**src/rtl/mac_col_sequencer_vert_pkg.sv**
```systemverilog
// Shared types and helpers for the vertical bit-column MAC sequencer.
//   col_state_t : sequencer FSM states (IDLE -> RUN -> DONE)
//   acc_width() : exact dot-product accumulator width for a given data width and vector length
//   popcount()  : number of set bits in a vector of up to POPCOUNT_MAX bits
package bitsim_pkg;

  typedef enum logic [1:0] {
    IDLE,
    RUN,
    DONE
  } col_state_t;

  localparam int POPCOUNT_MAX = 32;

  // Product of two DATA_WIDTH signed values needs 2*DATA_WIDTH bits, and summing
  // VEC_LENGTH of them adds $clog2(VEC_LENGTH) bits of growth.
  function automatic int acc_width(input int data_width, input int vec_length);
    return 2 * data_width + $clog2(vec_length);
  endfunction

  function automatic int unsigned popcount(input logic [POPCOUNT_MAX-1:0] bits);
    int unsigned n;
    n = 0;
    for (int i = 0; i < POPCOUNT_MAX; i++) begin
      if (bits[i]) n++;
    end
    return n;
  endfunction

endpackage

```
**src/rtl/mac_col_sequencer_vert_if.sv**
```systemverilog
// Bus between the sequencer, its upstream buffers, the column MAC and the psum writer.
//   in_*   : vector input handshake (weights, activations, precomputed sum of activations)
//   mac_*  : per-column drive to the combinational MAC and its same-cycle result
//   out_*  : dot-product output handshake
// Modports: slave = the sequencer, master = everything around it.
interface mac_col_sequencer_vert_if
  import bitsim_pkg::*;
#(
  parameter int DATA_WIDTH    = 8,
  parameter int VEC_LENGTH    = 4,
  parameter int SUM_ACT_WIDTH = 11,
  parameter int ACC_WIDTH     = acc_width(DATA_WIDTH, VEC_LENGTH)
);

  logic                                   in_valid;
  logic                                   in_ready;
  logic [VEC_LENGTH-1:0][DATA_WIDTH-1:0]  in_weight;
  logic [VEC_LENGTH-1:0][DATA_WIDTH-1:0]  in_act;
  logic [SUM_ACT_WIDTH-1:0]               in_sum_act;

  logic [VEC_LENGTH-1:0][DATA_WIDTH-1:0]  mac_adder_in;
  logic [SUM_ACT_WIDTH-1:0]               mac_sum_act;
  logic                                   mac_is_msb;
  logic                                   mac_is_skip_zero;
  logic [SUM_ACT_WIDTH-1:0]               mac_result;

  logic                                   out_valid;
  logic                                   out_ready;
  logic [ACC_WIDTH-1:0]                   out_data;

  modport slave (
    input  in_valid, in_weight, in_act, in_sum_act, mac_result, out_ready,
    output in_ready, mac_adder_in, mac_sum_act, mac_is_msb, mac_is_skip_zero,
           out_valid, out_data
  );

  modport master (
    output in_valid, in_weight, in_act, in_sum_act, mac_result, out_ready,
    input  in_ready, mac_adder_in, mac_sum_act, mac_is_msb, mac_is_skip_zero,
           out_valid, out_data
  );

endinterface

```
**src/rtl/mac_col_sequencer_vert_gate.sv**
```systemverilog
// mac_col_gate: combinational per-column logic.
//   enable       : high only while the sequencer is streaming columns
//   col          : bit index of the current weight column
//   weight, act  : latched weight and activation vectors
//   adder_in     : activations gated onto the MAC adder tree
//   is_skip_zero : 1 -> adder sums acts whose weight bit is 1; 0 -> acts whose bit is 0
// Picking the encoding with the fewer passed activations keeps at most VEC_LENGTH/2
// operands active; the MAC recovers the other case from sum_act.
module mac_col_gate
  import bitsim_pkg::*;
#(
  parameter int DATA_WIDTH = 8,
  parameter int VEC_LENGTH = 4,
  parameter int COL_WIDTH  = $clog2(DATA_WIDTH)
) (
  input  logic                                  enable,
  input  logic [COL_WIDTH-1:0]                  col,
  input  logic [VEC_LENGTH-1:0][DATA_WIDTH-1:0] weight,
  input  logic [VEC_LENGTH-1:0][DATA_WIDTH-1:0] act,
  output logic [VEC_LENGTH-1:0][DATA_WIDTH-1:0] adder_in,
  output logic                                  is_skip_zero
);

  logic [VEC_LENGTH-1:0] col_bits;
  logic                  skip_zero;

  // NOTE: every output gets a default before any conditional assignment so no latch is inferred.
  always_comb begin
    col_bits = '0;
    adder_in = '0;
    for (int i = 0; i < VEC_LENGTH; i++) begin
      col_bits[i] = weight[i][col];
    end
    // Ties (exactly half ones) and all-zero columns resolve to skip-zero.
    skip_zero = int'(popcount(POPCOUNT_MAX'(col_bits))) <= VEC_LENGTH / 2;
    for (int i = 0; i < VEC_LENGTH; i++) begin
      if (enable && (col_bits[i] == skip_zero)) adder_in[i] = act[i];
    end
    is_skip_zero = enable && skip_zero;
  end

endmodule

```
**src/rtl/mac_col_sequencer_vert.sv**
```systemverilog
// mac_col_sequencer_vert: drives the combinational vertical bit-column MAC.
//   clk, rst_n : clock, asynchronous active-low reset
//   bus        : mac_col_sequencer_vert_if.slave (in_*, mac_*, out_* groups)
// Latches one vector, streams weight bit-columns MSB->LSB one per cycle, and
// shift-accumulates the signed column results into the full dot product.
// mac_* outputs depend only on latched registers, col and state, never on in_*.
module mac_col_sequencer_vert
  import bitsim_pkg::*;
#(
  parameter int DATA_WIDTH    = 8,
  parameter int VEC_LENGTH    = 4,
  parameter int SUM_ACT_WIDTH = 11,
  parameter int ACC_WIDTH     = acc_width(DATA_WIDTH, VEC_LENGTH)
) (
  input  logic                    clk,
  input  logic                    rst_n,
  mac_col_sequencer_vert_if.slave bus
);

  localparam int                   COL_WIDTH = $clog2(DATA_WIDTH);
  localparam logic [COL_WIDTH-1:0] COL_MSB   = COL_WIDTH'(DATA_WIDTH - 1);

  col_state_t                            state;
  logic [COL_WIDTH-1:0]                  col;
  logic [VEC_LENGTH-1:0][DATA_WIDTH-1:0] weight_q;
  logic [VEC_LENGTH-1:0][DATA_WIDTH-1:0] act_q;
  logic [SUM_ACT_WIDTH-1:0]              sum_act_q;
  logic signed [ACC_WIDTH-1:0]           acc_q;
  logic signed [ACC_WIDTH-1:0]           acc_next;
  logic                                  in_ready_q;
  logic                                  out_valid_q;
  logic [ACC_WIDTH-1:0]                  out_data_q;
  logic                                  run;

  assign run = (state == RUN);

  // Earlier columns carry twice the weight of the next one, so shift before adding.
  assign acc_next = (acc_q <<< 1)
                  + {{(ACC_WIDTH - SUM_ACT_WIDTH){bus.mac_result[SUM_ACT_WIDTH-1]}},
                     bus.mac_result};

  // NOTE: all state is updated with non-blocking assignments so every register samples pre-edge values.
  always_ff @(posedge clk or negedge rst_n) begin
    if (!rst_n) begin
      state       <= IDLE;
      col         <= '0;
      weight_q    <= '0;
      act_q       <= '0;
      sum_act_q   <= '0;
      acc_q       <= '0;
      in_ready_q  <= 1'b1;
      out_valid_q <= 1'b0;
      out_data_q  <= '0;
    end else begin
      case (state)
        IDLE: begin
          if (bus.in_valid) begin
            weight_q   <= bus.in_weight;
            act_q      <= bus.in_act;
            sum_act_q  <= bus.in_sum_act;
            col        <= COL_MSB;
            acc_q      <= '0;
            in_ready_q <= 1'b0;
            state      <= RUN;
          end
        end
        RUN: begin
          acc_q <= acc_next;
          if (col == '0) begin
            out_data_q  <= acc_next;
            out_valid_q <= 1'b1;
            state       <= DONE;
          end else begin
            col <= col - COL_WIDTH'(1);
          end
        end
        DONE: begin
          if (bus.out_ready) begin
            out_valid_q <= 1'b0;
            in_ready_q  <= 1'b1;
            state       <= IDLE;
          end
        end
        default: state <= IDLE;
      endcase
    end
  end

  mac_col_gate #(
    .DATA_WIDTH (DATA_WIDTH),
    .VEC_LENGTH (VEC_LENGTH),
    .COL_WIDTH  (COL_WIDTH)
  ) u_gate (
    .enable       (run),
    .col          (col),
    .weight       (weight_q),
    .act          (act_q),
    .adder_in     (bus.mac_adder_in),
    .is_skip_zero (bus.mac_is_skip_zero)
  );

  assign bus.in_ready    = in_ready_q;
  assign bus.out_valid   = out_valid_q;
  assign bus.out_data    = out_data_q;
  assign bus.mac_is_msb  = run && (col == COL_MSB);
  assign bus.mac_sum_act = run ? sum_act_q : '0;

endmodule

```
**src/flat_wrapper.sv**
```systemverilog
// flat-port wrapper written by rule: the top's interface ports become plain ports
module mac_col_sequencer_vert_flat import bitsim_pkg::*;
#(
  parameter int DATA_WIDTH    = 8,
  parameter int VEC_LENGTH    = 4,
  parameter int SUM_ACT_WIDTH = 11,
  parameter int ACC_WIDTH     = acc_width(DATA_WIDTH, VEC_LENGTH)
)
  (clk, rst_n, bus_in_valid, bus_in_weight, bus_in_act, bus_in_sum_act, bus_mac_result, bus_out_ready, bus_in_ready, bus_mac_adder_in, bus_mac_sum_act, bus_mac_is_msb, bus_mac_is_skip_zero, bus_out_valid, bus_out_data);
  mac_col_sequencer_vert_if #(.DATA_WIDTH(DATA_WIDTH), .VEC_LENGTH(VEC_LENGTH), .SUM_ACT_WIDTH(SUM_ACT_WIDTH), .ACC_WIDTH(ACC_WIDTH)) bus_i ();
  input  logic clk;
  input  logic rst_n;
  input wire logic [$bits(bus_i.in_valid)-1:0] bus_in_valid;
  input wire logic [$bits(bus_i.in_weight)-1:0] bus_in_weight;
  input wire logic [$bits(bus_i.in_act)-1:0] bus_in_act;
  input wire logic [$bits(bus_i.in_sum_act)-1:0] bus_in_sum_act;
  input wire logic [$bits(bus_i.mac_result)-1:0] bus_mac_result;
  input wire logic [$bits(bus_i.out_ready)-1:0] bus_out_ready;
  output wire logic [$bits(bus_i.in_ready)-1:0] bus_in_ready;
  output wire logic [$bits(bus_i.mac_adder_in)-1:0] bus_mac_adder_in;
  output wire logic [$bits(bus_i.mac_sum_act)-1:0] bus_mac_sum_act;
  output wire logic [$bits(bus_i.mac_is_msb)-1:0] bus_mac_is_msb;
  output wire logic [$bits(bus_i.mac_is_skip_zero)-1:0] bus_mac_is_skip_zero;
  output wire logic [$bits(bus_i.out_valid)-1:0] bus_out_valid;
  output wire logic [$bits(bus_i.out_data)-1:0] bus_out_data;
  assign bus_i.in_valid = bus_in_valid;
  assign bus_i.in_weight = bus_in_weight;
  assign bus_i.in_act = bus_in_act;
  assign bus_i.in_sum_act = bus_in_sum_act;
  assign bus_i.mac_result = bus_mac_result;
  assign bus_i.out_ready = bus_out_ready;
  assign bus_in_ready = bus_i.in_ready;
  assign bus_mac_adder_in = bus_i.mac_adder_in;
  assign bus_mac_sum_act = bus_i.mac_sum_act;
  assign bus_mac_is_msb = bus_i.mac_is_msb;
  assign bus_mac_is_skip_zero = bus_i.mac_is_skip_zero;
  assign bus_out_valid = bus_i.out_valid;
  assign bus_out_data = bus_i.out_data;
  mac_col_sequencer_vert #(.DATA_WIDTH(DATA_WIDTH), .VEC_LENGTH(VEC_LENGTH), .SUM_ACT_WIDTH(SUM_ACT_WIDTH), .ACC_WIDTH(ACC_WIDTH)) u_core (.clk(clk), .rst_n(rst_n), .bus(bus_i));
endmodule
```
**config.mk**
```make
export PLATFORM = ihp-sg13g2
export DESIGN_NAME = mac_col_sequencer_vert_flat
export DESIGN_NICKNAME = d
export VERILOG_FILES = /design/src/rtl/mac_col_sequencer_vert_pkg.sv /design/src/rtl/mac_col_sequencer_vert_if.sv /design/src/rtl/mac_col_sequencer_vert_gate.sv /design/src/rtl/mac_col_sequencer_vert.sv /design/src/flat_wrapper.sv
export SDC_FILE = /design/constraint.sdc
export NUM_CORES = 1
export LEC_CHECK = 0
export ABC_CLOCK_PERIOD_IN_PS = 2900
export BUFFER_PORTS_ARGS = -buffer_cell sg13g2_buf_4
export CORE_UTILIZATION = 51
export CTS_CLUSTER_SIZE = 7
export DETAILED_ROUTE_END_ITERATION = 12
export PLACE_DENSITY = 0.78
export SYNTH_ARGS = -nofsm -noshare
export SYNTH_HDL_FRONTEND = slang
export SYNTH_SLANG_ARGS = --single-unit
```
**constraint.sdc**
```tcl
create_clock -name clk -period 2.9 [get_ports clk]
set_clock_uncertainty 0.05 [all_clocks]
set_input_delay 0.29 -clock clk [delete_from_list [all_inputs] [get_ports clk]]
set_output_delay 0.29 -clock clk [all_outputs]
set_load 0.01 [all_outputs]
```
==> results.py, run 1 <==
metrics = {
    "outcome": {
        "status": "complete, but fails checks",
        "violations": "fanout limit",
    },
    "route": {
        "wl_per_cell_microns": 31.2,
        "drtIter0Drc": 273,
        "viasPerCell": 6.20,
        "totalWireLength_microns": 23200,
        "via_count": 4597,
        "drc": 0,
        "firstDrtPassIters": 4,
        "postRouteAntennaNets": 0,
    },
    "layout": {
        "layout.nets": 823,
        "stdcell_area_sq_um": 14400,
        "syn_to_final_growth_pct": 35.8,
        "drive_gt1_frac": 0.283,
        "antenna_cells": 0,
    },
    "timing": {
        "drv_fanout": 1,
        "max_freq_mhz": 390,
        "timing.final.crit_share": 0.883,
        "finalHoldViolCount": 0,
        "drv_slew": 0,
        "rsz0062_at_grt": "no",
        "finalCriticalPeriod_ns": 2.56,
        "setup_viol": 0,
        "maxSlewHeadroom": 0.856,
        "fin_tns_setup_ns": 0,
        "tightestPinTransition_ns": 0.362,
    },
    "global_route": {
        "overflow": 0,
        "grt_pass1_wl_microns": 35800,
        "antenna_found_initial": 0,
        "grt_pass1_vias": 4920,
        "grt_usage": 0.0999,
        "grt_max_degree": 17,
    },
    "setup_path": {
        "end_kind": "output port",
        "cp-start-kind": "flop",
        "critPathRequiredTime_ns": 2.56,
        "crit_type": "flop to output port",
        "crit_start": "u_core.col[2]",
        "critical-path-top-delay-family": "multiplexers",
        "r2r_start": "u_core.acc_q[4]",
        "cp_num_buf_inv": 2,
        "crit_slowest_cell": "buf_1",
        "max_stage_delay_ns": 0.30,
        "crit_arrival_ns": 2.22,
        "worstPathMaxFanout": 8,
        "path_cells": "buf_1 > mux4_1 > mux2_1 > and2_1 > nor2_1 > nor2_1 > mux2_1 > nor2_2 > and2_1 > buf_4",
    },
    "yosys": {
        "syn_inst": 517,
        "ys.warnings.count": 1,
        "ys_ff_latch": 117,
        "yosysUniqueCellTypes": 32,
        "syn_avg_cell_area_sq_um": 20.5,
        "synthFlopType": "dfrbpq_1",
        "synth_sequential_area_ratio": 0.541,
        "netlist_area_sq_um": 10600,
        "synthesis.nets": 607,
    },
    "clocking": {
        "cts_hold_buf": 0,
        "clkTransAtPathRegs_ns": 0.03,
        "cts_resized": 0,
        "clock_latency_ns": 0.36,
        "numCtsBuffers": 49,
        "clock_tree.buffer_depth": 3,
        "post-cts-setup-buffers": 0,
        "htreeDepth": 5,
        "cts_tree": "done",
        "root_buffer": "buf_8",
        "cts_sinks": 117,
    },
    "job": {
        "cap_violations": 0,
    },
    "pwr": {
        "ir_drop_v": 0.00758,
        "power_frac_seq": 0.407,
        "swShare": 0.266,
        "p_per_area_nw_per_um2": 626,
        "internal-power_mw": 6.60,
        "combPwrFrac": 0.340,
        "leakagePower_nw": 507,
        "clockPowerShare": 0.253,
        "power.switching_mw": 2.39,
    },
    "die": {
        "start_util": 0.527,
        "die_h_microns": 179,
        "core_area_sq_um": 20100,
        "die_w_microns": 179,
        "dieArea_sq_um": 32100,
        "n_tap_cell": 0,
        "ios": 155,
        "rows": 37,
    },
    "place": {
        "dp_hpwl_microns": 17500,
        "port_buffers": 154,
        "routabilityCongestion": 0.584,
        "dpl_cell_area_sq_um": 12800,
    },
    "min_path": {
        "hold_start": "bus_in_sum_act[5]",
        "min_path_type": "primary input to flop",
    },
}
## kinds of logic (layout without fill, tap and decap cells)
group | count (synthesis) | in the layout | share of synthesized area
AOI/OAI and AO/OA | 69 | 69 | 0.0658
buffers and inverters | 55 | 280 | 0.0427
muxes | 101 | 101 | 0.188
DFF | 117 | 117 | 0.541
and+or+nand+nor | 149 | 149 | 0.126
xor gates and xnor gates | 26 | 26 | 0.0356
## cells in the mapped netlist (all sizes together) (3+ instances only)
library cell / number / area [sq um]
a22oi: 11 / 119
nor2b: 9 / 81.6
nand4: 6 / 65.3
a21o: 5 / 63.5
nand2b: 5 / 50.8
and2: 54 / 490
nand2: 29 / 210
xnor2: 19 / 276
mux4: 8 / 305
nor4: 5 / 65.3
buf: 34 / 337
nand3b: 3 / 38.1
nor2: 17 / 127
xor2: 7 / 102
mux2: 93 / 1690
nand3: 6 / 54.4
or2: 6 / 54.4
dfrbpq: 117 / 5730
inv: 21 / 114
o21ai: 41 / 372
nor3: 7 / 70.8
a221oi: 3 / 43.5
a21oi: 9 / 98.0
## path summary, 6_finish.rpt
kind | slack [ns] | to | cells after the start
max in group asynchronous | 1.89 | u_core.bus.out_data[4] | 4
setup / recovery | 0.34 | bus_mac_adder_in[20] | 10
setup reg to reg | 1.13 | u_core.acc_q[12] | 8
hold reg to reg | 0.24 | u_core.bus.out_data[7] | 2
hold / removal | 0.07 | u_core.sum_act_q[5] | 2
min in group asynchronous | 0.09 | u_core.sum_act_q[5] | 1
## worst reg2reg max path: stages, from the launching register on
cell	delay, ns
dfrbpq_1	0.24
xor2_1	0.23
nand3_1	0.24
nor3_2	0.19
nor4_2	0.11
nand2b_2	0.17
mux2_1	0.16
xnor2_1	0.13
o21ai_1	0.10
## cells in the final DEF (no fill, tap or decap), types with 5 or more instances in the layout
cell type  instances
nand2_1           29
xnor2_1           19
buf_4            154
mux4_1             8
nand4_1            6
xor2_1             7
a22oi_1           11
nand3_1            6
a21o_1             5
inv_1             32
o21ai_1           41
mux2_1            93
buf_8             33
buf_1             45
or2_1              6
nor2b_1            9
dfrbpq_1         117
buf_16            16
a21oi_1            6
nor3_1             6
nor2_1            16
and2_1            54
## area by class of cell
class,instances,area (sq um)
Timing Repair Buffer,199,2560
Multi-Input combinational cell,345,4400
Inverter,21,114
Clock inverter,11,59.9
Sequential cell,117,5730
Fill cell,805,5700
Clock buffer,49,1500
## flip-flops by register name, summed over array words and instances, names as in the netlist
signal and flops:
u_core.bus.out_valid 1, u_core.state 2, u_core.weight_q 32, u_core.acc_q 17
u_core.bus.out_data 18, u_core.col 3, u_core.bus.in_ready 1, u_core.sum_act_q 11
u_core.act_q 32
## through the flow
step	total power [mW]	hold slack (ns)	instances	utilization	worst slack [ns]
after CTS	9.04	0.0512	742	0.716	0.334
after global placement	6.58	0.225	682	0.638	0.847
final	9.00	0.0690	742	0.716	0.339
after global routing	9.44	0.0395	742	0.716	0.202
after floorplan	5.48	0.220	517	-	1.17
after detailed placement	6.70	0.231	682	0.638	0.758
## metal layers
metal   GRT usage  routed length [microns]
Metal2      0.261                    12900
Metal3      0.149                     9630
Metal4    0.00169                      579
Metal5          0                        3
## power groups by stage
stage | Clock [mW] | Combinational (mW) | Sequential [mW]
2_1_floorplan | 0 | 1.95 | 3.52
3_3_place_gp | 0 | 2.93 | 3.65
3_5_place_dp | 0 | 3.03 | 3.66
4_1_cts | 2.30 | 3.07 | 3.67
5_1_grt | 2.39 | 3.31 | 3.73
6_report | 2.28 | 3.06 | 3.66
(Power assumes the default switching activity.)
==> run 2: changes to the inputs <==
--- a/config.mk
+++ b/config.mk
@@ -5,11 +5,13 @@
 export SDC_FILE = /design/constraint.sdc
 export NUM_CORES = 1
 export LEC_CHECK = 0
+export ABC_AREA = 1
 export ABC_CLOCK_PERIOD_IN_PS = 2900
 export BUFFER_PORTS_ARGS = -buffer_cell sg13g2_buf_4
 export CORE_UTILIZATION = 51
 export CTS_CLUSTER_SIZE = 7
 export DETAILED_ROUTE_END_ITERATION = 12
+export GPL_TIMING_DRIVEN = 0
 export PLACE_DENSITY = 0.78
 export SYNTH_ARGS = -nofsm -noshare
 export SYNTH_HDL_FRONTEND = slang
==> run 2 against run 1 <==
The run still ends with fanout limit unresolved. Highest routed layer is now Metal4. Via count up 0.65%. Synthesized area down 2.9%. Combinational power about the same. Wire length up 0.50%. Total power down 0.51%. Register-to-register slack worse by 0.26 ns. Core utilization up 1.2 points. Maximum frequency down 5.6%. Critical path type unchanged.
==> results.py, run 2 <==
metrics = {
    "yosys": {
        "synthesis.nets": 643,
        "synth_sequential_area_ratio": 0.558,
        "syn_avg_cell_area_sq_um": 18.6,
        "synthFlopType": "dfrbpq_1",
        "netlist_area_sq_um": 10300,
        "syn_inst": 553,
        "synth_top_area_share": 0.558,
        "synthTopCellsByCount": "dfrbpq_1, mux2_1, nand2_1, o21ai_1",
        "synth.most_common_cell": "dfrbpq_1",
        "yosysUniqueCellTypes": 23,
        "synthTopCellsByArea": "dfrbpq_1, mux2_1, nand2_1",
        "ys_ff_latch": 117,
        "ys.warnings.count": 1,
        "synth_largest_area_cell": "dfrbpq_1",
    },
    "pwr": {
        "leakagePower_nw": 484,
        "ir_drop_v": 0.00904,
        "p_per_area_nw_per_um2": 621,
    },
    "setup_path": {
        "max_stage_delay_ns": 0.17,
        "critical-path-top-delay-family": "buffers and inverters",
        "end_kind": "output port",
        "crit_cells": 18,
        "critPathRequiredTime_ns": 2.56,
        "crit_slowest_cell": "dfrbpq_1",
        "regToRegSetupSlack_ns": 0.87,
        "path_cells": "buf_4 > buf_2 > inv_1 > buf_2 > buf_2 > buf_4 > buf_2 > o21ai_1 > o21ai_1 > nand2_1 > nand3_1 > o21ai_1 > nand2_1 > inv_1 > o21ai_1 > buf_2 > nor2b_1 > buf_4",
        "crit_arrival_ns": 2.37,
        "worstPathMaxFanout": 8,
        "cp_num_buf_inv": 10,
        "cp-start-kind": "flop",
        "r2r-end": "u_core.bus.out_data[9]",
        "crit_type": "flop to output port",
        "worstRegToRegCells": 10,
        "crit_path_frequent_cell": "buf_2",
        "r2r_start": "u_core.col[1]",
    },
    "min_path": {
        "whs_path_depth": 3,
        "hold_start": "bus_in_weight[3]",
        "min_path_type": "primary input to flop",
        "worst_hold_path.endpoint": "u_core.weight_q[3]",
    },
    "clocking": {
        "clock_latency_ns": 0.36,
        "clock_tree.buffer_depth": 3,
        "numCtsBuffers": 49,
        "cts_sinks": 117,
        "htreeDepth": 5,
        "clkTransAtPathRegs_ns": 0.02,
        "cts_tree": "done",
        "root_buffer": "buf_8",
    },
    "layout": {
        "final_cell_mix": "buf_4, dfrbpq_1, mux2_1",
        "fillers": 812,
        "final_cell_count_no_fill": 812,
        "final_common_cell": "buf_4",
        "multi_input_area_sq_um": 4060,
        "drive_gt1_frac": 0.286,
        "seq_area_sq_um": 5730,
        "layout.nets": 893,
        "syn_to_final_growth_pct": 40.2,
        "antenna_cells": 0,
    },
    "die": {
        "dieArea_sq_um": 31300,
        "ios": 155,
        "die_h_microns": 177,
        "rows": 37,
        "n_tap_cell": 0,
        "start_util": 0.519,
        "core_area_sq_um": 19800,
        "die_w_microns": 177,
    },
    "route": {
        "via_count": 4627,
        "drc": 0,
        "wl_per_cell_microns": 28.7,
        "totalWireLength_microns": 23300,
        "firstDrtPassIters": 4,
        "viasPerCell": 5.70,
        "drtIter0Drc": 216,
        "postRouteAntennaNets": 0,
    },
    "timing": {
        "fin_tns_setup_ns": 0,
        "max_freq_mhz": 368,
        "maxSlewHeadroom": 0.896,
        "drv_slew": 0,
        "finalCriticalPeriod_ns": 2.71,
        "rsz0062_at_grt": "no",
        "tightestPinTransition_ns": 0.260,
        "setup_viol": 0,
        "timing.final.crit_share": 0.936,
        "finalHoldViolCount": 0,
        "drv_fanout": 1,
    },
    "job": {
        "cap_violations": 0,
    },
    "place": {
        "routabilityCongestion": 0.595,
        "port_buffers": 153,
        "dp_hpwl_microns": 17600,
        "dp.cells": 750,
    },
    "global_route": {
        "antenna_found_initial": 0,
        "grt_pass1_vias": 5030,
        "overflow": 0,
        "grt_usage": 0.101,
        "grt_max_degree": 17,
        "grt_pass1_wl_microns": 35600,
    },
    "outcome": {
        "violations": "fanout limit",
        "status": "complete, but fails checks",
    },
}
run 2: cell types whose count changed after synthesis, sizes merged, moves of 11 or more:
| cell | change |
|---|---|
| mux2 | -13 |
| nand3 | +11 |
| nor2b | +35 |
| xnor2 | -11 |
| inv | +23 |
| o21ai | +14 |
| and2 | -53 |
| nand2 | +52 |
| xor2 | +12 |
run 2: per-layer routing:
layer | vias to the layer above | GRT usage | part of all wire | routed length [microns]
Metal5 | - | 0 | 0 | 0
Metal4 | 0 | 0.000867 | 0.020 | 458
Metal2 | 2116 | 0.266 | 0.56 | 13000
Metal1 | 2424 | - | - | -
Metal3 | 87 | 0.151 | 0.42 | 9800
run 2: worst max path at each step:
| stage | from | end |
|---|---|---|
| 6_report | u_core.col[2] | bus_mac_adder_in[9] |
| 5_1_grt | u_core.col[2] | bus_mac_adder_in[31] |
| 4_1_cts | u_core.col[2] | bus_mac_adder_in[31] |
| 3_5_place_dp | u_core.col[2] | bus_mac_adder_in[4] |
| 3_3_place_gp | bus_mac_result[1] | u_core.acc_q[15] |
| 2_1_floorplan | bus_mac_result[1] | u_core.acc_q[15] |
run 2: repair_timing:
item,4_1_cts,5_1_grt
gates resized for setup,1,3
pin swaps,1,2
setup buffers,0,2
hold buffers,0,0
endpoints found under the setup margin,32,32
run 2: final cells by class:
cell class | count | share of cell area
Clock inverter | 11 | 0.00415
Timing Repair Buffer | 199 | 0.178
Inverter | 44 | 0.0166
Multi-Input combinational cell | 365 | 0.282
Sequential cell | 117 | 0.398
Buffer | 27 | 0.0177
Clock buffer | 49 | 0.104
run 2: through the flow:
stage	cell area (sq um)	util	hold WS (ns)	worst slack, ns	total power, mW
after floorplan	10300	-	0.229	1.12	5.29
after global placement	12500	0.631	0.233	0.850	6.44
after detailed placement	12800	0.647	0.238	0.394	6.62
after CTS	14400	0.727	0.0307	0.000540	8.96
after global routing	14400	0.728	0.0254	0.0237	9.39
final	14400	0.728	0.0451	0.185	8.95
run 2: worst register-to-register path: cells and delay by family, from the launching register on:
| kind | cells | stage delay, ns |
|---|---|---|
| AND/OR/NAND/NOR | 3 | 0.60 |
| buffers and inverters | 6 | 0.88 |
| multiplexers | 1 | 0.21 |
| flip-flops | 1 | 0.16 |
run 2: cells by family (layout without fill, tap and decap cells):
kind of cell,count (synthesis),in the layout,synth area share
XOR/XNOR,27,27,0.0381
flip-flops,117,117,0.558
multiplexers,80,80,0.141
buffers and inverters,71,330,0.0482
AO/OA/AOI/OAI,73,73,0.0649
AND/OR/NAND/NOR,185,185,0.150
run 2: power breakdown:
group / switching, mW / internal [mW]
clock: 0.645 / 1.64
combinational: 1.48 / 1.59
sequential: 0.291 / 3.30
